[src/rtl/dtim_arbiter.sv]
// rtl/dtim_arbiter.sv - two-master round-robin arbiter with bounded burst locking for the DTIM data port
//
// Purpose: grants at most one DTIM beat per cycle to master 0 (BIU data path)
// or master 1 (debug loader / DMA). Grants are combinational from the request
// inputs and the registered arbitration state. Read data returns one cycle
// after grant to the master that issued the read.
//
// Ports:
//   clk, rst                 clock, asynchronous active-high reset
//   mX_req/addr/wmask/wdata  master X beat request (wmask==0 is a read)
//   mX_lock                  master X wants to keep ownership for its next beat
//   mX_gnt                   master X beat accepted this cycle
//   mX_rvalid/rdata          master X read data return
//   s_valid/addr/wmask/wdata DTIM access strobe and command
//   s_rdata                  DTIM read data, valid the cycle after s_valid
//   owner                    current/last owner, for debug

module dtim_arbiter #(
    parameter int MAX_BURST = 4,
    parameter int ADDR_W    = 32
) (
    input  logic              clk,
    input  logic              rst,
    input  logic              m0_req,
    input  logic [ADDR_W-1:0] m0_addr,
    input  logic [3:0]        m0_wmask,
    input  logic [31:0]       m0_wdata,
    input  logic              m0_lock,
    output logic              m0_gnt,
    output logic              m0_rvalid,
    output logic [31:0]       m0_rdata,
    input  logic              m1_req,
    input  logic [ADDR_W-1:0] m1_addr,
    input  logic [3:0]        m1_wmask,
    input  logic [31:0]       m1_wdata,
    input  logic              m1_lock,
    output logic              m1_gnt,
    output logic              m1_rvalid,
    output logic [31:0]       m1_rdata,
    output logic              s_valid,
    output logic [ADDR_W-1:0] s_addr,
    output logic [3:0]        s_wmask,
    output logic [31:0]       s_wdata,
    input  logic [31:0]       s_rdata,
    output logic              owner
);

    localparam logic [3:0] MAX_C = 4'(MAX_BURST);

    typedef enum logic {
        IDLE = 1'b0,
        BUSY = 1'b1
    } state_t;

    state_t     state_q, state_d;
    logic       owner_q, owner_d;
    logic [3:0] burst_cnt_q, burst_cnt_d;
    logic       rd_pend_q, rd_pend_d;
    logic       rd_who_q, rd_who_d;

    logic       gnt_any;
    logic       gnt_who;
    logic       own_req, own_lock, oth_req;
    logic       sel;

    // Requests seen from the point of view of the current owner.
    assign own_req  = owner_q ? m1_req  : m0_req;
    assign own_lock = owner_q ? m1_lock : m0_lock;
    assign oth_req  = owner_q ? m0_req  : m1_req;

    always_ff @(posedge clk or posedge rst) begin
        if (rst) begin
            state_q     <= IDLE;
            owner_q     <= 1'b1;   // so master 0 wins the first tie
            burst_cnt_q <= 4'd0;
            rd_pend_q   <= 1'b0;
            rd_who_q    <= 1'b0;
        end else begin
            state_q     <= state_d;
            owner_q     <= owner_d;
            burst_cnt_q <= burst_cnt_d;
            rd_pend_q   <= rd_pend_d;
            rd_who_q    <= rd_who_d;
        end
    end

    always_comb begin
        state_d     = state_q;
        owner_d     = owner_q;
        burst_cnt_d = burst_cnt_q;
        gnt_any     = 1'b0;
        gnt_who     = owner_q;
        case (state_q)
            IDLE: begin
                if (m0_req | m1_req) begin
                    gnt_any     = 1'b1;
                    // On a tie the non-owner wins; otherwise the lone requester.
                    gnt_who     = (m0_req & m1_req) ? ~owner_q : m1_req;
                    owner_d     = gnt_who;
                    burst_cnt_d = 4'd1;
                    state_d     = BUSY;
                end
            end
            BUSY: begin
                if (own_req & own_lock & (burst_cnt_q < MAX_C)) begin
                    gnt_any     = 1'b1;
                    gnt_who     = owner_q;
                    burst_cnt_d = burst_cnt_q + 4'd1;
                end else if (oth_req) begin
                    gnt_any     = 1'b1;
                    gnt_who     = ~owner_q;
                    owner_d     = ~owner_q;
                    burst_cnt_d = 4'd1;
                end else if (own_req) begin
                    // Uncontended: keep granting, the burst limit only bites
                    // when the other master is waiting.
                    gnt_any     = 1'b1;
                    gnt_who     = owner_q;
                    burst_cnt_d = (burst_cnt_q < MAX_C) ? burst_cnt_q + 4'd1 : MAX_C;
                end else begin
                    state_d = IDLE;
                end
            end
            default: state_d = IDLE;
        endcase
    end

    assign m0_gnt  = gnt_any & ~gnt_who & ~rst;
    assign m1_gnt  = gnt_any &  gnt_who & ~rst;
    assign s_valid = m0_gnt | m1_gnt;

    // Without a grant the command bus parks on the current owner.
    assign sel     = gnt_any ? gnt_who : owner_q;
    assign s_addr  = sel ? m1_addr  : m0_addr;
    assign s_wmask = sel ? m1_wmask : m0_wmask;
    assign s_wdata = sel ? m1_wdata : m0_wdata;

    assign rd_pend_d = s_valid & (s_wmask == 4'd0);
    assign rd_who_d  = m1_gnt;

    assign m0_rvalid = rd_pend_q & ~rd_who_q;
    assign m1_rvalid = rd_pend_q &  rd_who_q;
    assign m0_rdata  = s_rdata;
    assign m1_rdata  = s_rdata;

    assign owner = owner_q;

endmodule

[config.mk]
export PLATFORM = ihp-sg13g2
export DESIGN_NAME = dtim_arbiter
export DESIGN_NICKNAME = d
export VERILOG_FILES = /design/src/rtl/dtim_arbiter.sv
export SDC_FILE = /design/constraint.sdc
export NUM_CORES = 1
export LEC_CHECK = 0
export ABC_AREA = 1
export BUFFER_PORTS_ARGS = -buffer_cell sg13g2_buf_2
export CAP_MARGIN = 40
export CORE_ASPECT_RATIO = 1.2
export CORE_MARGIN = 17
export CORE_UTILIZATION = 32
export DETAILED_ROUTE_END_ITERATION = 8
export GPL_TIMING_DRIVEN = 0
export PLACE_DENSITY = 0.95
export SYNTH_ARGS = -nofsm -noshare
export SYNTH_HDL_FRONTEND = slang
export SYNTH_SLANG_ARGS = --single-unit
[constraint.sdc]
create_clock -name clk -period 3 [get_ports clk]
set_input_delay 0.3 -clock clk [delete_from_list [all_inputs] [get_ports clk]]
set_output_delay 0.3 -clock clk [all_outputs]
set_load 0.005 [all_outputs]
==> metrics.cfg, run 1 <==
[setup_path]
setup.worst_path.end = s_wdata[10]
worst-path-max-fanout = 8
critPathKind = register to output port
cp-start-kind = register
max_stage_delay_ps = 330
r2r_cells = 10
worst-path-stages = 12
worst_path_max_delay_cell = buf_1
crit_start = owner
crit_buf_inv = 5
critPathCaptureType = output port
worstPathCellList = nand3_1 > nand2_1 > nand2_2 > nand2_1 > nand2_2 > nand2_2 > buf_16 > buf_1 > buf_16 > buf_1 > mux2_1 > buf_2
crit_top_cell = nand2_2
required_ps = 2700
r2r-start = owner
reg2reg_to = rd_who_q
cp_top_family = buffers and inverters
reg2reg_slack_ps = 1470
cp.arrival_ps = 2050

[sta]
worst_pin_slew_ps = 404
slew_violations = 0
min_period_ps = 2350
skew_ps = 2.14
setup_tns_ps = 0
rsz0062_at_grt = no
slew_headroom_pct = 83.9
fin_crit_sh_pct = 78.4
hold_viol = 0
hold_ws_ps = 328
drv_fanout = 0
timing.fmax_mhz = 425
setup_violations = 0

[detailed_routing]
drt_pass1_iterations = 4
drt_iter0_drc = 155
drt_wl_total_um = 14400
wl_metal3_um = 6680
wl_per_cell_um = 29.2
metal2_length_um = 7430
wl_metal4_um = 278
vias = 2294
routed_via_density = 4.65
top_layer_used = Metal5
drtAntennaViolNets = 0
drc = 0

[synthesis]
avgSynthCellArea_sq_um = 13.5
syn_inst = 203
ys_seq_area_share_pct = 12.5
synth_top_area_share_pct = 38.4
syn_nets = 377
ys_ff_latch = 7
synth_warnings = 1
synth_cell_type_count = 18
synth_top_cell_by_area = mux2_1
syn_area_sq_um = 2740
synthTopCellsByArea = mux2_1, buf_1, dfrbpq_1, buf_16, mux2_2

[floorplanning]
dieHeight_um = 135
start_util_pct = 33.2
core_sq_um = 8260
tapCellCount = 0
io-pin-count = 312
die_x_um = 118
design.die.area_sq_um = 16000
rows = 26

[clock_network]
numCtsBuffers = 3
cts_hold_buf = 0
postCtsSetupRepairBufs = 0
h-tree-depth = 1
clkTransAtPathRegs_ps = 30
cts_sinks = 7
clock_latency_ps = 160
ctsRootBufferMaster = buf_4
clockBufferDepth = 2
cts_resized = 0
cts_tree = built

[global_route]
grt_max_degree = 9
grt_overflow = 0
grtUsageTotal_pct = 11.3
grt_pass1_wl_um = 19400
antenna_found_initial = 0
grt_pass1_vias = 2355

[outcome]
status = completed

[power_and_ir_drop]
ir_worst_vdd_v = 0.00149
leakagePower_uw = 0.239
cellPowerDensity_nw_per_um2 = 242

[final_layout]
antenna_cells = 0
drive_gt1_share_pct = 60.9
area_delta_synth_final_pct = 96.0
final_cell_count_no_fill = 493
nNetsFinal = 668

[placed_design]
gp_congestion = 0.662
port-buffer-count = 279
dp_cells = 489
place_hpwl_um = 13500

[min_path]
hold_path_class = register to register

[run]
drv_cap = 0

layout make-up:
cell class,instances,area [sq um]
Inverter,13,76.2
Clock buffer,3,43.5
Sequential cell,7,343
Clock inverter,1,5.44
Timing Repair Buffer,286,2580
Buffer,71,738
Multi-Input combinational cell,112,1580
Fill cell,416,2880
cell families after synthesis:
logic type | Yosys count | synth area share [%]
multiplexers | 64 | 42.8
AND/OR/NAND/NOR | 40 | 12.2
AO/OA/AOI/OAI | 8 | 2.78
flip-flops | 7 | 12.5
buffers and inverters | 84 | 29.7
worst register-to-register path: stages, from the launching register on:
cell      delay [ps]
dfrbpq_1         260
nand3_1          130
nand2_1           70
nand2_2           90
nand2_1           70
nand2_2           60
nand2_2          110
buf_16           100
buf_1            330
buf_16           170
nor2b_1           40
stage by stage:
stage	util (%)	setup WS, ps	total power [uW]	area, sq um
final	65.1	647	1300	5370
after global routing	65.1	424	1380	5370
after CTS	65.1	607	1310	5370
after detailed placement	64.5	692	1250	5320
after global placement	63.8	1410	1200	5270
after floorplan	-	1640	833	2740
registers in the layout (all words and copies together) (netlist names):
signal / cells
rd_who_q: 1
state_q: 1
burst_cnt_q: 3
rd_pend_q: 1
owner: 1
worst min path at each step:
stage | from | to | cells past startpoint
after floorplan | burst_cnt_q[2] | burst_cnt_q[2] | 2
after global placement | burst_cnt_q[2] | burst_cnt_q[2] | 2
after detailed placement | burst_cnt_q[0] | burst_cnt_q[0] | 1
after CTS | burst_cnt_q[0] | burst_cnt_q[0] | 1
after global routing | burst_cnt_q[0] | burst_cnt_q[0] | 1
final | burst_cnt_q[0] | burst_cnt_q[0] | 1
metal layers:
layer / track usage [%] / vias up
Metal1: - / 1197
Metal2: 28.1 / 1039
Metal3: 18.4 / 56
Metal4: 0.211 / 2
Metal5: 0 / -
placed cells by master, fill, tap and decap left out, types with 3 or more instances in the layout:
cell type / instances
buf_2: 279
nand2_1: 15
nand2b_1: 3
dfrbpq_1: 7
nand2_2: 4
a21oi_1: 4
o21ai_1: 3
inv_1: 13
mux2_2: 6
buf_4: 3
mux2_1: 58
nor2b_1: 4
buf_16: 5
buf_1: 71
nor2_1: 6
nand3_1: 7
cells in the mapped netlist:
cell type,n
nor2b_1,4
buf_1,64
buf_16,5
nand2b_1,3
a21oi_1,4
mux2_1,58
buf_8,2
a21o_1,1
nor2_1,6
nand3_1,7
inv_4,1
nand4_1,1
nand2_1,15
inv_1,12
dfrbpq_1,7
mux2_2,6
nand2_2,4
o21ai_1,3
power by group:
group          switching [uW]  internal, uW  total, uW
Combinational             391           672       1060
Sequential               17.3           164        182
Clock                    19.6          37.4       57.1
Total                     428           873       1300
Power figures use the tool's default switching activity.
==> inputs of run 2 (changes only) <==
--- a/config.mk
+++ b/config.mk
@@ -10,10 +10,10 @@
 export CAP_MARGIN = 40
 export CORE_ASPECT_RATIO = 1.2
 export CORE_MARGIN = 17
-export CORE_UTILIZATION = 32
+export CORE_UTILIZATION = 27
 export DETAILED_ROUTE_END_ITERATION = 8
 export GPL_TIMING_DRIVEN = 0
-export PLACE_DENSITY = 0.95
+export PLACE_DENSITY = 0.89
 export SYNTH_ARGS = -nofsm -noshare
 export SYNTH_HDL_FRONTEND = slang
 export SYNTH_SLANG_ARGS = --single-unit
==> constraint.sdc (replaced) <==
create_clock -name clk -period 2 [get_ports clk]
set_input_delay 0.2 -clock clk [delete_from_list [all_inputs] [get_ports clk]]
set_output_delay 0.2 -clock clk [all_outputs]
set_load 0.005 [all_outputs]
==> metrics.cfg, run 2 (synthesized netlist as in run 1, its figures left out) <==
[sta]
fin_crit_sh_pct = 93.7
rsz0062_at_grt = no
setup_violations = 0
min_period_ps = 1870
worst_pin_slew_ps = 222
timing.fmax_mhz = 534
hold_viol = 0
drv_fanout = 0
slew_headroom_pct = 91.1
skew_ps = 6.17
slew_violations = 0
setup_ws_ps = 126
hold_ws_ps = 294

[clock_network]
cts_hold_buf = 0
ctsRootBufferMaster = buf_4
cts_sinks = 7
cts_tree = built
clockBufferDepth = 2
clock_latency_ps = 170
clkTransAtPathRegs_ps = 40
h-tree-depth = 1
numCtsBuffers = 3

[detailed_routing]
wl_per_cell_um = 28.7
drt_pass1_iterations = 4
vias = 2266
drt_iter0_drc = 135
drt_wl_total_um = 14200
routed_via_density = 4.60
drc = 0
drtAntennaViolNets = 0

[setup_path]
worst_path_max_delay_cell = dfrbpq_2
reg2reg_slack_ps = 630
cp_top_family = buffers and inverters
max_stage_delay_ps = 230
critPathKind = register to output port
cp.arrival_ps = 1670
cp-start-kind = register
worst-path-max-fanout = 8
required_ps = 1800
critPathCaptureType = output port
crit_buf_inv = 5
worstPathCellList = nand3_1 > nand2_1 > nand2_2 > nand2_1 > nand2_2 > nand2_2 > buf_16 > buf_4 > buf_16 > buf_2 > mux2_1 > buf_2
crit_top_cell = nand2_2

[final_layout]
final_area_sq_um = 5390
final_cell_mix = buf_2, buf_1, mux2_1
nNetsFinal = 668
area_delta_synth_final_pct = 96.8
layout_commonest_cell = buf_2
drive_gt1_share_pct = 62.1
regMostFlops = burst_cnt_q
antenna_cells = 0
largest_reg_flops = 3
final_core_util_pct = 55.9

[power_and_ir_drop]
power_uw = 1970
leakagePower_uw = 0.324
cellPowerDensity_nw_per_um2 = 366
ir_worst_vdd_v = 0.00254

[global_route]
grt_max_degree = 9
grt_overflow = 0
antenna_found_initial = 0
grtUsageTotal_pct = 9.84
grt_pass1_wl_um = 19500
grt_pass1_vias = 2296

[floorplanning]
core_sq_um = 9650
die_x_um = 126
start_util_pct = 28.4
dieHeight_um = 144
design.die.area_sq_um = 18200
rows = 28
tapCellCount = 0
io-pin-count = 312

[min_path]
hold_path_class = input pin to register

[placed_design]
place_hpwl_um = 13200
port-buffer-count = 279
post-place-ws_ps = -147
dpl_cell_area_sq_um = 5320
gp_congestion = 0.657

[outcome]
status = completed

[run]
drv_cap = 0

[run 2: cell types whose count changed in the layout (fill, tap and decap cells not counted)]
cell	previous run	this run
dfrbpq_1	7	6
buf_4	3	5
dfrbpq_2	0	1
buf_1	71	66
buf_2	279	282
[run 2: where the power goes]
group | switching, uW | internal (uW) | total (uW)
Clock | 36.4 | 56.3 | 93.0
Sequential | 28.0 | 248 | 276
Combinational | 585 | 1020 | 1600
[run 2: repair_timing]
item,CTS,global route
pin swaps,0,0
resized for setup,6,2
setup endpoints to repair,38,31
setup buffers,0,0
[run 2: path summary, 6_finish.rpt]
kind                       depth (start not counted)             end           start
setup / recovery                                  12      s_addr[26]           owner
hold / removal                                     3        rd_who_q             rst
setup reg to reg                                  10           owner           owner
hold reg to reg                                    1  burst_cnt_q[0]  burst_cnt_q[0]
max in group asynchronous                          2       rd_pend_q             rst
min in group asynchronous                          2           owner             rst
[run 2: worst register-to-register path: stages (launching register included)]
cell and delay [ps]:
dfrbpq_2 230, nand3_1 100, nand2_1 70, nand2_2 90, nand2_1 60, nand2_2 60, nand2_2 110, buf_16 100
buf_4 160, buf_16 100, buf_2 140
[run 2: layer usage]
layer / up-vias / wire (um) / global-route usage, %
Metal1: 1198 / - / -
Metal2: 1020 / 7520 / 25.0
Metal3: 48 / 6350 / 15.3
Metal4: 0 / 286 / 0
Metal5: - / 0 / 0
[run 2: stage by stage]
| step | instances | TNS (ps) |
|---|---|---|
| after floorplan | 203 | 0 |
| after global placement | 482 | 0 |
| after detailed placement | 489 | -3310 |
| after CTS | 493 | 0 |
| after global routing | 493 | 0 |
| final | 493 | 0 |
[run 2: layout make-up]
class,count,area (sq um)
plain buffers,71,738
flip-flops and latches,7,345
multi-input cells,112,1580
clock buffers,3,43.5
clock inverters,1,5.44
fillers,522,4260
repair buffers,286,2600
inverters,13,76.2
==> inputs of run 3 (changes only) <==
==> constraint.sdc (replaced) <==
create_clock -name clk -period 2 [get_ports clk]
set_input_delay 0.2 -clock clk [delete_from_list [all_inputs] [get_ports clk]]
set_output_delay 0.2 -clock clk [all_outputs]
set_load 0.02 [all_outputs]
==> metrics.cfg, run 3 (synthesized netlist as in run 1, its figures left out) <==
[outcome]
status = completed

[min_path]
holdPathEnd = rd_who_q
worstHoldPathCells = 3
hp-start = rst
hold_path_class = input pin to register

[detailed_routing]
vias = 2271
drt_iter0_drc = 117
drtAntennaViolNets = 0
drc = 0
drt_wl_total_um = 14200
routed_via_density = 4.61
wl_per_cell_um = 28.7
drt_pass1_iterations = 4

[floorplanning]
dieHeight_um = 144
start_util_pct = 28.4
core_sq_um = 9650
design.die.area_sq_um = 18200
rows = 28
tapCellCount = 0
io-pin-count = 312
die_x_um = 126

[final_layout]
nNetsFinal = 668
final_cell_count_no_fill = 493
layout_commonest_cell = buf_2
largest_reg_flops = 3
area_delta_synth_final_pct = 97.0
antenna_cells = 0
drive_gt1_share_pct = 62.1
final_area_sq_um = 5400
regMostFlops = burst_cnt_q
final_cell_mix = buf_2, buf_1, mux2_1

[placed_design]
post-place-ws_ps = -167
place_hpwl_um = 13200
dpl_cell_area_sq_um = 5320
port-buffer-count = 279
gp_congestion = 0.657
dp_cells = 489

[clock_network]
h-tree-depth = 1
numCtsBuffers = 3
clockBufferDepth = 2
ctsRootBufferMaster = buf_4
clkTransAtPathRegs_ps = 40
clock_latency_ps = 170
cts_sinks = 7
cts_tree = built

[sta]
timing.fmax_mhz = 531
rsz0062_at_grt = no
fin_crit_sh_pct = 94.2
slew_violations = 0
hold_viol = 0
min_period_ps = 1880
skew_ps = 6.17
setup_ws_ps = 115
setup_violations = 0
drv_fanout = 0
worst_pin_slew_ps = 222
slew_headroom_pct = 91.1

[setup_path]
reg2reg_to = owner
critPathCaptureType = output port
critPathKind = register to output port
reg2reg_slack_ps = 630
r2r_cells = 10
required_ps = 1800
cp-start-kind = register
r2r-start = owner
worst-path-max-fanout = 8
cp.arrival_ps = 1680

[global_route]
grt_max_degree = 9
grtUsageTotal_pct = 9.84
antenna_found_initial = 0
grt_pass1_vias = 2296
grt_overflow = 0
grt_pass1_wl_um = 19500

[power_and_ir_drop]
leakagePower_uw = 0.323
cellPowerDensity_nw_per_um2 = 418
ir_worst_vdd_v = 0.00282

[run]
drv_cap = 0

==> run 3: worst max-delay path by stage <==
stage	cells after the start	slack, ps	startpoint	to
CTS	12	1	owner	s_wdata[2]
floorplan	9	730	owner	s_addr[23]
finish	12	120	owner	s_wdata[2]
detailed placement	12	-170	owner	s_wdata[2]
global placement	11	570	m0_req	s_wdata[2]
global route	12	10	owner	s_wdata[28]
==> run 3: stage by stage <==
| step | total power, uW | TNS, ps | util (%) | hold slack, ps |
|---|---|---|---|---|
| floorplan | 1530 | 0 | - | 286 |
| global placement | 2070 | 0 | 54.6 | 305 |
| detailed placement | 2150 | -3940 | 55.1 | 320 |
| CTS | 2250 | 0 | 55.8 | 293 |
| global route | 2370 | 0 | 55.9 | 314 |
| finish | 2260 | 0 | 55.9 | 294 |
==> run 3: timing repair <==
action | CTS | global route
gates cloned | 0 | 0
endpoints found under the setup margin | 42 | 31
hold endpoints to repair | 0 | 0
gates resized for setup | 6 | 3
hold buffers | 0 | 0
setup buffers | 0 | 0
==> run 3: report_power, final <==
group,switching (uW),internal (uW)
Clock,36.4,56.3
Combinational,858,1030
Sequential,28.0,248
==> run 3: worst max-delay path, stage by stage, from the launching register on <==
cell and delay (ps):
dfrbpq_2 230, nand3_1 100, nand2_1 70, nand2_2 90
nand2_1 60, nand2_2 60, nand2_2 110, buf_16 100
buf_4 160, buf_16 100, buf_4 120, mux2_1 200
buf_2 110
==> run 3: area by class of cell <==
cell class              instances  area (sq um)
clock inverters                 1          5.44
multi-input cells             112          1580
flip-flops and latches          7           345
fillers                       524          4250
clock buffers                   3          43.5
inverters                      13          76.2
plain buffers                  71           738
repair buffers                286          2610
==> run 3: per-layer routing <==
| layer | global-route usage, % | wire (um) | vias up |
|---|---|---|---|
| Metal1 | - | - | 1198 |
| Metal2 | 25.0 | 7520 | 1023 |
| Metal3 | 15.3 | 6350 | 50 |
| Metal4 | 0 | 304 | 0 |
| Metal5 | 0 | 0 | - |
